===== src/rtl/calc_pkg.sv =====
`default_nettype none
// ============================================================================
//  Module      : calc_pkg
//  Description : Shared types and constants for the calculator front end and
//                control unit: FSM state encoding and opcode map.
//  Revision    : 1.0  initial release
// ============================================================================
package calc_pkg;

  // Operation-select width shared with the control unit
  localparam int OPW = 3;

  // Front-end FSM state encoding
  localparam logic [1:0] ST_IDLE      = 2'd0;
  localparam logic [1:0] ST_LAUNCH    = 2'd1;
  localparam logic [1:0] ST_WAIT_DONE = 2'd2;
  localparam logic [1:0] ST_WAIT_REL  = 2'd3;

  typedef enum logic [1:0] {
    S_IDLE      = ST_IDLE,
    S_LAUNCH    = ST_LAUNCH,
    S_WAIT_DONE = ST_WAIT_DONE,
    S_WAIT_REL  = ST_WAIT_REL
  } fe_state_t;

  typedef logic [OPW-1:0] opcode_t;

  // Opcode map understood by the control unit
  localparam opcode_t OP_ALU0  = 3'b000;
  localparam opcode_t OP_ALU1  = 3'b001;
  localparam opcode_t OP_ALU2  = 3'b010;
  localparam opcode_t OP_ALU3  = 3'b011;
  localparam opcode_t OP_DIV   = 3'b100;
  localparam opcode_t OP_MUL   = 3'b101;
  localparam opcode_t OP_SPEC0 = 3'b110;
  localparam opcode_t OP_SPEC1 = 3'b111;

endpackage
`default_nettype wire


===== src/rtl/calc_go_frontend_if.sv =====
`default_nettype none
// ============================================================================
//  Module      : calc_go_frontend_if
//  Description : Handshake and operand bundle between the Go front end
//                (master) and the calculator control unit (slave).
//  Revision    : 1.0  initial release
// ============================================================================
interface calc_go_frontend_if #(
  parameter int W = 4
) ();
  import calc_pkg::*;

  logic           Go;
  logic           Done;
  logic [OPW-1:0] f;
  logic [W-1:0]   A;
  logic [W-1:0]   B;
  logic           busy;
  logic           err;

  modport master (output Go, f, A, B, busy, err, input Done);
  modport slave  (input Go, f, A, B, busy, err, output Done);

endinterface
`default_nettype wire


===== src/rtl/btn_debounce.sv =====
`default_nettype none
// ============================================================================
//  Module      : btn_debounce
//  Description : Two-flop synchronizer followed by a counting debouncer. The
//                output only follows the input after it has differed for
//                DB_COUNT consecutive cycles.
//  Revision    : 1.0  initial release
// ============================================================================
module btn_debounce #(
  parameter int DB_COUNT = 500000
) (
  input  wire logic clk,
  input  wire logic rst,
  input  wire logic btn_i,
  output logic      stable_o
);

  // DB_COUNT >= 2, so the counter is always at least one bit wide
  localparam int            CW      = $clog2(DB_COUNT);
  localparam logic [CW-1:0] CNT_MAX = CW'(DB_COUNT - 1);

  logic          sync1_q;
  logic          btn_s_q;
  logic [CW-1:0] cnt_q,    cnt_d;
  logic          stable_q, stable_d;

  // Bring the asynchronous button into the clock domain
  always_ff @(posedge clk) begin
    if (rst) begin
      sync1_q <= 1'b0;
      btn_s_q <= 1'b0;
    end else begin
      sync1_q <= btn_i;
      btn_s_q <= sync1_q;
    end
  end

  // Any agreement restarts the window; a full window of disagreement flips
  always_comb begin
    cnt_d    = cnt_q;
    stable_d = stable_q;
    if (btn_s_q == stable_q) begin
      cnt_d = '0;
    end else if (cnt_q == CNT_MAX) begin
      stable_d = btn_s_q;
      cnt_d    = '0;
    end else begin
      cnt_d = cnt_q + 1'b1;
    end
  end

  // Debounce state registers
  always_ff @(posedge clk) begin
    if (rst) begin
      cnt_q    <= '0;
      stable_q <= 1'b0;
    end else begin
      cnt_q    <= cnt_d;
      stable_q <= stable_d;
    end
  end

  assign stable_o = stable_q;

endmodule
`default_nettype wire


===== src/rtl/calc_go_frontend.sv =====
`default_nettype none
// ============================================================================
//  Module      : calc_go_frontend
//  Description : Debounces the Go button, captures operation and operands on
//                a press, issues a one-cycle Go, then holds the captured values
//                until Done or timeout and waits for button release.
//  Revision    : 1.0  initial release
// ============================================================================
module calc_go_frontend
  import calc_pkg::*;
#(
  parameter int DB_COUNT = 500000,
  parameter int TIMEOUT  = 1024,
  parameter int W        = 4
) (
  input  wire logic           clk,
  input  wire logic           rst,
  input  wire logic           btn_go_i,
  input  wire logic [OPW-1:0] sw_f_i,
  input  wire logic [W-1:0]   sw_a_i,
  input  wire logic [W-1:0]   sw_b_i,
  calc_go_frontend_if.master  cu
);

  localparam int            TW      = (TIMEOUT > 1) ? $clog2(TIMEOUT) : 1;
  localparam logic [TW-1:0] TMO_MAX = TW'(TIMEOUT - 1);

  logic           stable;
  logic           stable_q;
  logic           press;

  fe_state_t      state_q;
  logic           go_q;
  logic           busy_q;
  logic           err_q;
  logic [OPW-1:0] f_q;
  logic [W-1:0]   a_q;
  logic [W-1:0]   b_q;
  logic [TW-1:0]  tmo_q;

  btn_debounce #(
    .DB_COUNT (DB_COUNT)
  ) u_db (
    .clk      (clk),
    .rst      (rst),
    .btn_i    (btn_go_i),
    .stable_o (stable)
  );

  // One-cycle delay of the debounced level for rising-edge detection
  always_ff @(posedge clk) begin
    if (rst) begin
      stable_q <= 1'b0;
    end else begin
      stable_q <= stable;
    end
  end

  assign press = stable & ~stable_q;

  // Launch sequencer; Go/busy are registered alongside the state they decode
  always_ff @(posedge clk) begin
    if (rst) begin
      state_q <= S_IDLE;
      go_q    <= 1'b0;
      busy_q  <= 1'b0;
      err_q   <= 1'b0;
      f_q     <= '0;
      a_q     <= '0;
      b_q     <= '0;
      tmo_q   <= '0;
    end else begin
      go_q <= 1'b0;
      case (state_q)
        S_IDLE: begin
          if (press) begin
            f_q     <= sw_f_i;
            a_q     <= sw_a_i;
            b_q     <= sw_b_i;
            err_q   <= 1'b0;
            go_q    <= 1'b1;
            busy_q  <= 1'b1;
            state_q <= S_LAUNCH;
          end
        end
        S_LAUNCH: begin
          tmo_q   <= '0;
          busy_q  <= 1'b1;
          state_q <= S_WAIT_DONE;
        end
        S_WAIT_DONE: begin
          tmo_q <= tmo_q + 1'b1;
          // Done takes priority over a coincident timeout
          if (cu.Done) begin
            busy_q  <= 1'b0;
            state_q <= S_WAIT_REL;
          end else if (tmo_q == TMO_MAX) begin
            err_q   <= 1'b1;
            busy_q  <= 1'b0;
            state_q <= S_WAIT_REL;
          end
        end
        S_WAIT_REL: begin
          // A held button must be released before another launch
          if (!stable) begin
            state_q <= S_IDLE;
          end
        end
        default: begin
          busy_q  <= 1'b0;
          state_q <= S_IDLE;
        end
      endcase
    end
  end

  assign cu.Go   = go_q;
  assign cu.busy = busy_q;
  assign cu.err  = err_q;
  assign cu.f    = f_q;
  assign cu.A    = a_q;
  assign cu.B    = b_q;

endmodule
`default_nettype wire


===== src/flat_wrapper.sv =====
// flat-port wrapper written by rule: the top's interface ports become plain ports
module calc_go_frontend_flat import calc_pkg::*;
#(
  parameter int DB_COUNT = 500000,
  parameter int TIMEOUT  = 1024,
  parameter int W        = 4
)
  (clk, rst, btn_go_i, sw_f_i, sw_a_i, sw_b_i, cu_Go, cu_f, cu_A, cu_B, cu_busy, cu_err, cu_Done);
  calc_go_frontend_if #(.W(W)) cu_i ();
  input  wire logic clk;
  input  wire logic rst;
  input  wire logic btn_go_i;
  input  wire logic [OPW-1:0] sw_f_i;
  input  wire logic [W-1:0] sw_a_i;
  input  wire logic [W-1:0] sw_b_i;
  output wire logic [$bits(cu_i.Go)-1:0] cu_Go;
  output wire logic [$bits(cu_i.f)-1:0] cu_f;
  output wire logic [$bits(cu_i.A)-1:0] cu_A;
  output wire logic [$bits(cu_i.B)-1:0] cu_B;
  output wire logic [$bits(cu_i.busy)-1:0] cu_busy;
  output wire logic [$bits(cu_i.err)-1:0] cu_err;
  input wire logic [$bits(cu_i.Done)-1:0] cu_Done;
  assign cu_Go = cu_i.Go;
  assign cu_f = cu_i.f;
  assign cu_A = cu_i.A;
  assign cu_B = cu_i.B;
  assign cu_busy = cu_i.busy;
  assign cu_err = cu_i.err;
  assign cu_i.Done = cu_Done;
  calc_go_frontend #(.DB_COUNT(DB_COUNT), .TIMEOUT(TIMEOUT), .W(W)) u_core (.clk(clk), .rst(rst), .btn_go_i(btn_go_i), .sw_f_i(sw_f_i), .sw_a_i(sw_a_i), .sw_b_i(sw_b_i), .cu(cu_i));
endmodule

===== config.mk =====
export PLATFORM = asap7
export DESIGN_NAME = calc_go_frontend_flat
export DESIGN_NICKNAME = d
export VERILOG_FILES = /design/src/rtl/calc_pkg.sv /design/src/rtl/calc_go_frontend_if.sv /design/src/rtl/btn_debounce.sv /design/src/rtl/calc_go_frontend.sv /design/src/flat_wrapper.sv
export SDC_FILE = /design/constraint.sdc
export NUM_CORES = 1
export LEC_CHECK = 0
export BUFFER_PORTS_ARGS = -buffer_cell BUFx4_ASAP7_75t_R
export CAP_MARGIN = 20
export CORE_UTILIZATION = 43
export CORNER = TC
export DETAILED_ROUTE_END_ITERATION = 16
export GPL_ROUTABILITY_DRIVEN = 0
export PLACE_DENSITY = 0.65
export SYNTH_ARGS = -nofsm -noshare
export SYNTH_HDL_FRONTEND = slang
export SYNTH_SLANG_ARGS = --single-unit
export TNS_END_PERCENT = 1

===== constraint.sdc =====
# times in ps, capacitances in fF
create_clock -name clk -period 270 [get_ports clk]
set_clock_uncertainty 10 [all_clocks]
set_input_delay 0 -clock clk [delete_from_list [all_inputs] [get_ports clk]]
set_output_delay 0 -clock clk [all_outputs]
set_load 3 [all_outputs]

# Word level (Yosys, flattened, before mapping)
# Cells that the tools add are included.
dict set report op_classes {
  n_eq_ne 11
  mux 15
  shifts 0
  n_reduce_logical 11
  bitwise 4
  n_mul 0
  magnitude_cmp 0
  div_mod_pow 0
  addsub 2
}
# cell n
set ops {}
lappend ops {{$pmux W10 S2} 1}
lappend ops {{$add A19 B1 Y19 const B} 1}
lappend ops {{$eq A19 B19 Y1 const B} 1}
lappend ops {{$add A10 B1 Y10 const B} 1}
lappend ops {{$eq A10 B10 Y1 const B} 1}
lappend ops {{$mux W2} 4}
lappend ops {{$pmux W2 S4} 1}
lappend ops {{$mux W1} 7}
lappend ops {{$reduce_and A3 Y1} 2}
lappend ops {{$eq A2 B2 Y1 const B} 2}
lappend ops {{$ne A2 B1 Y1 const B} 2}
lappend ops {{$ne A2 B2 Y1 const B} 2}
lappend ops {{$reduce_and A2 Y1} 2}
lappend ops {{$reduce_and A4 Y1} 1}
lappend ops {{$reduce_bool A2 Y1} 2}
lappend ops {{$ne A3 B2 Y1 const B} 1}
lappend ops {{$not A1 Y1} 3}
lappend ops {{$pmux W1 S3} 1}
lappend ops {{$reduce_bool A3 Y1} 1}
lappend ops {{$reduce_or A3 Y1} 1}
lappend ops {{$eq A2 B1 Y1 const B} 1}
lappend ops {{$logic_not A2 Y1} 1}
lappend ops {{$pmux W1 S2} 1}
lappend ops {{$reduce_or A2 Y1} 1}
lappend ops {{2 further kinds} 2}
dict set report word_totals {
  latch_bits 0
  out_inout_bits 14
  regBits 49
  mem_count 0
  mem_bits_ro 0
  mem_bits_rw 0
}

# Depth between registers and ports, before layout
# Gate-level depths: netlist of run 1.
dict set report depth {
  ltp_word 4
  depth_mapped 5
}

# By module
# Synthesis of run 1 repeated with hierarchy kept, for this count alone.
dict set report unflattened {
  cells_unflattened 255
  hier_area_um2 33.782
}
# mod seq_area_each_um2 instances cells_each area_per_inst_um2
set modules_own_cells {}
lappend modules_own_cells {calc_go_frontend 7.873 1 156 19.275}
lappend modules_own_cells {btn_debounce 6.415 1 99 14.507}

# Worst setup path before layout of run 1
# Ideal clock, no wire load.
dict set report synth_path {
  kind {register -> register}
  from {register u_core.tmo_q[0]}
  to {register u_core.tmo_q[8]}
  period_less_slack_ps 266.7
  slack_ps 3.3
  path_buffers 0
  t_arrival_ps 235.4
  stages_incl_launch_ff 5
  path_cell_list {DFFHQNx1 -> OR4x1 -> OR4x1 -> OR5x1 -> OAI21x1}
}
dict set report synth_via {
  elab_chain_cells 2
}
# element line_no
set synth_rtl {}
lappend synth_rtl {{from (decl)} calc_go_frontend.sv:39} ;# logic [TW-1:0] tmo_q;
lappend synth_rtl {{from (signal assigned)} calc_go_frontend.sv:92} ;# tmo_q <= tmo_q + 1'b1;
lappend synth_rtl {{$add A10 B1 Y10} calc_go_frontend.sv:92}
lappend synth_rtl {{$pmux W10 S2} calc_go_frontend.sv:74} ;# case (state_q)
# No other way between the ends.
# A chain may end at the register's enable or synchronous reset.

# Worst setup path in the final report of run 1
dict set report layout_path {
  from {register u_core.u_db.cnt_q[3]}
  to {register u_core.u_db.cnt_q[14]}
}
dict set report layout_via {
  elab_chain_cells 2
}
# element line_no
set layout_rtl {}
lappend layout_rtl {{from (decl)} btn_debounce.sv:24} ;# logic [CW-1:0] cnt_q, cnt_d;
lappend layout_rtl {{from (signal assigned)} btn_debounce.sv:58} ;# cnt_q <= cnt_d;
lappend layout_rtl {{branches (longest 2 deep; another with $add A19 B1 Y19)} --}
# Parallel ways; which one is timed is not known.

==> results of run 1 <==
[what timing repair did]
action	in CTS	in global routing
setup buffers	0	0
endpoints found under the hold margin	26	0
hold buffers	42	0
[critical path, stage by stage (launching register included)]
cell and delay, ps:
DFFHQNx1 66, OR5x1 56, OR3x1 60, OAI21x1 23
OA211x2 29
[per-stage QoR]
step	util, %	hold WS, ps	worst slack (ps)	std cells	total power (uW)
floorplan	-	-3.95	3.33	232	228
global placement	52.7	20.6	17.6	333	234
detailed placement	52.7	20.7	16.3	333	234
CTS	57.9	1.55	13.6	383	331
global route	57.9	0.534	5.78	383	337
finish	57.9	3.20	13.3	383	329
[placed cells by master (no fill, tap or decap), drive strengths merged, types with 10 or more instances in the layout]
| cell | synthesis | layout |
|---|---|---|
| BUF | 9 | 97 |
| DFFHQN | 49 | 49 |
| INV | 30 | 31 |
| AND2 | 13 | 13 |
| OR3 | 13 | 13 |
| AND3 | 13 | 13 |
| AO22 | 11 | 11 |
| OAI21 | 10 | 10 |
[cell usage after synthesis]
cell type	number
BUFx2	8
AO21x1	6
DFFHQNx1	49
XOR2x2	4
NAND2x1	9
AOI211x1	4
INVx1	30
OA21x2	6
BUFx3	1
OAI21x1	10
NOR3x1	5
OR2x2	8
OA22x2	1
AND5x1	1
AND4x1	4
AOI21x1	4
AND3x1	13
OA31x2	2
OA211x2	9
NOR2x1	5
OR4x1	9
NAND3x1	1
OR3x1	13
AND2x2	13
AO31x2	1
OR5x1	3
AO22x1	11
XNOR2x2	2
[state kept, by name, indices dropped and copies added (netlist names), 2 cells and up]
| register | count |
|---|---|
| u_core.cu.A | 4 |
| u_core.cu.B | 4 |
| u_core.state_q | 2 |
| u_core.tmo_q | 10 |
| u_core.cu.f | 3 |
| u_core.u_db.cnt_q | 19 |
[cell type report]
| cell class | count | share of cell area, % |
|---|---|---|
| clock buffers | 7 | 1.33 |
| inverters | 30 | 3.15 |
| multi-input cells | 144 | 38.1 |
| flip-flops and latches | 49 | 34.3 |
| repair buffers | 90 | 18.6 |
| clock inverters | 1 | 0.175 |
| well taps | 62 | 4.35 |
[where the power goes]
group / leakage [uW] / switching, uW / internal [uW]
clock: 0.000622 / 66.5 / 30.9
combinational: 0.0305 / 6.20 / 11.7
sequential: 0.0107 / 0.288 / 213
[layer usage]
metal / wire length (um) / GRT usage, % / up-vias
M5: 9 / 1.65 / 0
M1: - / - / 984
M7: 0 / 0 / -
M6: 0 / 0 / 0
M3: 260 / 12.5 / 86
M2: 247 / 14.7 / 1231
M4: 42 / 1.91 / 9
[logic make-up (layout without fill, tap and decap cells)]
logic type / count (synthesis) / in the layout / synth area share, %
DFF: 49 / 49 / 44.5
and+or+nand+nor: 84 / 84 / 25.2
buffers and inverters: 39 / 128 / 6.18
AOI/OAI and AO/OA: 54 / 54 / 21.1
xor gates and xnor gates: 6 / 6 / 3.00
[worst max-delay path by stage]
stage                     cells after the start               endpoint            startpoint  slack [ps]
after floorplan                               4        u_core.tmo_q[8]       u_core.tmo_q[0]           3
after global placement                        5   u_core.u_db.cnt_q[8]  u_core.u_db.cnt_q[3]          18
after detailed placement                      5   u_core.u_db.cnt_q[8]  u_core.u_db.cnt_q[3]          16
after CTS                                     4  u_core.u_db.cnt_q[14]  u_core.u_db.cnt_q[3]          14
after global routing                          4  u_core.u_db.cnt_q[15]  u_core.u_db.cnt_q[3]           6
final                                         4  u_core.u_db.cnt_q[14]  u_core.u_db.cnt_q[3]          13
==> impl_metrics.env, run 1 <==
export IMPL_outcome="finished clean"
export IMPL_drv_slew=0
export IMPL_clk_latency_ps=57
export IMPL_yosys_area_top_type="DFFHQNx1"
export IMPL_setup_violations=0
export IMPL_grt_usage_pct=6.34
export IMPL_slew_headroom_pct=73.8
export IMPL_fmax_ghz=3.90
export IMPL_cts_root_buf="BUFx2"
export IMPL_die_w_um=10.6
export IMPL_ant_nets=0
export IMPL_final_cell_area_um2=41.6
export IMPL_dieHeight_um=10.6
export IMPL_syn_nets=247
export IMPL_cts_resized=0
export IMPL_yosys_warnings=1
export IMPL_grt_ovfl_total=0
export IMPL_ff2ff_path_depth=4
export IMPL_syn_inst=232
export IMPL_coreArea_um2=71.9
export IMPL_irDropWorstVdd_uv=2850
export IMPL_initialDrtViolationCount=60
export IMPL_route_detailed_drc=0
export IMPL_drive_above_1_share_pct=44.9
export IMPL_cts_tree="done"
export IMPL_via_per_inst=6.03
export IMPL_vias=2310
export IMPL_syn_to_final_growth_pct=29.6
export IMPL_worstMarginPinSlew_ps=83.7
export IMPL_rsz0062_at_grt="false"
export IMPL_cts_sinks=49
export IMPL_syn_area_per_cell_um2=0.138
export IMPL_routedWlPerCell_um=1.46
export IMPL_end_kind="flop"
export IMPL_seqCellArea_um2=14.3
export IMPL_critPathArrivalTime_ps=292
export IMPL_clkSlewWorstSetupHoldPaths_ps=41
export IMPL_min_period_ps=257
export IMPL_rows=31
export IMPL_r2r_start="u_core.u_db.cnt_q[3]"
export IMPL_worst_ep_required_time_ps=305
export IMPL_min_path_cells=5
export IMPL_r2r_end="u_core.u_db.cnt_q[14]"
export IMPL_clock_path_buffers=2
export IMPL_yosysSeqAreaShare_pct=44.5
export IMPL_cts_buffers=5
export IMPL_min_to="u_core.u_db.sync1_q"
export IMPL_synth_top_area_share_pct=44.5
export IMPL_tns_ps=0
export IMPL_fillers=377
export IMPL_hold_violations=0
export IMPL_finalNetCount=335
export IMPL_synth_cell_types=28
export IMPL_io_pins=29
export IMPL_powerDensity_nw_per_um2=7900
export IMPL_synth_seq_cells=49
export IMPL_grt_max_degree=18
export IMPL_finalCritPeriodShare_pct=95.1
export IMPL_cp_max_fo=10
export IMPL_grt_pass1_wl_um=952
export IMPL_n_antenna_cell=0
export IMPL_synth_area_um2=32.1
export IMPL_cp_start_kind="flop"
export IMPL_portBuffers=28
export IMPL_min_from="btn_go_i"
export IMPL_grt_pass1_vias=2272
export IMPL_hpwlAfterDp_um=384
export IMPL_dpl_cell_area_um2=37.9
export IMPL_rrSetupSlack_ps=13
export IMPL_critical_path_class="reg2reg"
export IMPL_multi_input_area_um2=15.8
export IMPL_initial_utilization_pct=44.7
export IMPL_yosys_top_cells_area="DFFHQNx1 45%, AO22x1 4.5%, INVx1 4.1%"
export IMPL_die_area_um2=113
export IMPL_total_leakage_power_uw=0.0418
export IMPL_first_pass_iters=4
export IMPL_cap_violations=0
export IMPL_ctsHtreeMaxLevel=2
export IMPL_routed_wl_um=560
export IMPL_hold_path_class="in2reg"
Power figures use the tool's default switching activity.
==> run 2, diff against run 1 <==
ABC_AREA = 1   (was unset)
PLACE_DENSITY = 0.64   (was 0.65)
==> impl_metrics.env, run 2 <==
export IMPL_fillers=438
export IMPL_finalNetCount=379
export IMPL_syn_inst=278
export IMPL_io_pins=29
export IMPL_synth_fa_ha_area_share_pct=0
export IMPL_post_place_ws_ps=8.17
export IMPL_gr_usage_m3_pct=11.6
export IMPL_yosys_area_share_xor_xnor_pct=4.43
export IMPL_initialDrtViolationCount=25
export IMPL_coreArea_um2=81.3
export IMPL_synthSimpleGateAreaFrac_pct=29.2
export IMPL_hpwlAfterDp_um=395
export IMPL_synth_most_common_cell="DFFHQNx1"
export IMPL_m2_usage_pct=14.0
export IMPL_cts_tree="done"
export IMPL_layout_commonest_cell="BUFx2"
export IMPL_worstMarginPinSlew_ps=94.1
export IMPL_via_per_inst=5.63
export IMPL_cpMostUsedCell="BUFx3"
export IMPL_largest_register="u_core.u_db.cnt_q"
export IMPL_synth_compound_area_share_pct=18.1
export IMPL_grt_max_degree=16
export IMPL_clock_path_buffers=2
export IMPL_irDropWorstVdd_uv=3370
export IMPL_synth_comb_area_leader="simple AND/OR/NAND/NOR gates"
export IMPL_rows=33
export IMPL_cts_root_buf="BUFx2"
export IMPL_ant_nets=0
export IMPL_slew_headroom_pct=70.6
export IMPL_setup_violations=0
export IMPL_syn_area_per_cell_um2=0.130
export IMPL_die_area_um2=125
export IMPL_synth_commonest_cells="49 x DFFHQNx1, 47 x NOR2x1, 43 x INVx1"
export IMPL_syn_nets=293
export IMPL_setup_slack_ps=13.4
export IMPL_m4_usage_pct=2.11
export IMPL_largest_register_ffs=19
export IMPL_crit_chain="NOR2x1, NAND2x2, BUFx3, OAI21x1, BUFx3, AOI21x1"
export IMPL_first_pass_iters=4
export IMPL_drive_above_1_share_pct=35.9
export IMPL_synth_cell_types=30
export IMPL_die_w_um=11.2
export IMPL_worst_ep_required_time_ps=302
export IMPL_async_flop_share_pct=0
export IMPL_tns_ps=0
export IMPL_timing_hold_ws_ps=3.20
export IMPL_yosysSeqAreaShare_pct=39.4
export IMPL_critical_path_class="reg2reg"
export IMPL_routedWlPerCell_um=1.35
export IMPL_cts_buffers=5
export IMPL_grt_usage_pct=6.00
export IMPL_synth_area_um2=36.2
export IMPL_yosys_top_cells_area="DFFHQNx1 39%, NOR2x1 11%, NAND3x1 5.3%"
export IMPL_hold_violations=0
export IMPL_hold_path_class="in2reg"
export IMPL_cp_start_kind="flop"
export IMPL_route_detailed_drc=0
export IMPL_vias=2428
export IMPL_total_power_uw=391
export IMPL_synth_seq_cells=49
export IMPL_fmax_ghz=3.90
export IMPL_dieHeight_um=11.2
export IMPL_portBuffers=28
export IMPL_cts_sinks=49
export IMPL_layout_common_cells="56 x BUFx2, 48 x DFFHQNx1, 47 x NOR2x1, 43 x INVx1, 28 x BUFx4"
export IMPL_synth_ff_type="DFFHQNx1"
export IMPL_ctsHtreeMaxLevel=2
export IMPL_top_usage_layer="M2"
export IMPL_min_period_ps=257
export IMPL_initial_utilization_pct=44.6
export IMPL_powerDensity_nw_per_um2=8600
export IMPL_synth_top_area_share_pct=39.4
export IMPL_cp_max_fo=11
export IMPL_largestRegisters="u_core.u_db.cnt_q (19), u_core.tmo_q (10)"
export IMPL_grt_pass1_wl_um=996
export IMPL_grt_ovfl_total=0
export IMPL_n_antenna_cell=0
export IMPL_drv_slew=0
export IMPL_end_kind="flop"
export IMPL_finalCritPeriodShare_pct=95.0
export IMPL_rsz0062_at_grt="false"
export IMPL_clk_latency_ps=58
export IMPL_syn_to_final_growth_pct=25.6
export IMPL_grt_pass1_vias=2313
export IMPL_cts_setup_buffers=0
export IMPL_yosys_warnings=1
export IMPL_total_leakage_power_uw=0.0413
export IMPL_cap_violations=0
export IMPL_critPathArrivalTime_ps=288
export IMPL_yosys_area_top_type="DFFHQNx1"
export IMPL_cp_slowest_cell="DFFHQNx1"
export IMPL_clkSlewWorstSetupHoldPaths_ps=46
export IMPL_slowest_delay_ps=69
export IMPL_crit_buf_inv=2
export IMPL_path_delay_family="buffers and inverters"
export IMPL_final_cell_area_um2=45.5
export IMPL_dpl_cell_area_um2=40.7
export IMPL_outcome="finished clean"
export IMPL_routed_wl_um=580
run 2: area by class of cell:
class                   count  area (um2)  share of cell area, %
multi-input cells         174        18.8                   41.4
flip-flops and latches     49        14.3                   31.4
clock inverters             1      0.0729                  0.160
repair buffers             88        7.36                   16.2
clock buffers               7       0.919                   2.02
inverters                  46        2.10                   4.61
well taps                  66        1.92                   4.23
run 2: routing by layer:
| layer | up-vias | wire, um |
|---|---|---|
| M7 | - | 0 |
| M6 | 0 | 0 |
| M2 | 1294 | 262 |
| M4 | 15 | 42 |
| M5 | 0 | 13 |
| M1 | 1054 | - |
| M3 | 65 | 261 |
run 2: timing repair:
| action | CTS | global route |
|---|---|---|
| endpoints found under the hold margin | 28 | 3 |
| hold buffers | 48 | 3 |
| resized for setup | 0 | 2 |
| endpoints found under the setup margin | 0 | 13 |
run 2: worst paths after layout:
| kind | start | end | slack (ps) | cells past startpoint |
|---|---|---|---|---|
| min | sw_b_i[1] | u_core.cu.B[1] | 3 | 5 |
| max reg2reg | u_core.u_db.cnt_q[0] | u_core.u_db.cnt_q[13] | 13 | 6 |
| min reg2reg | u_core.u_db.sync1_q | u_core.u_db.btn_s_q | 40 | 1 |
| max | u_core.u_db.cnt_q[0] | u_core.u_db.cnt_q[13] | 13 | 6 |
run 2: cell families (layout without fill, tap and decap cells):
group	Yosys count	in the layout
AO/OA/AOI/OAI	57	57
AND/OR/NAND/NOR	107	107
buffers and inverters	55	142
XOR/XNOR	10	10
flip-flops	49	49
run 2: power by group:
part	internal (uW)	switching, uW
Combinational	20.6	17.5
Clock	63.9	71.4
Sequential	216	2.28
run 2: metrics by stage:
stage	cells	utilization (%)
2_1_floorplan	278	-
3_3_place_gp	372	50.1
3_5_place_dp	372	50.1
4_1_cts	428	55.6
5_1_grt	431	56.0
6_report	431	56.0
run 2: tightest hold or removal path, stage by stage:
cell and delay [ps]:
BUFx2 15, BUFx4 24, BUFx2 18, AO22x1 18, BUFx2 18
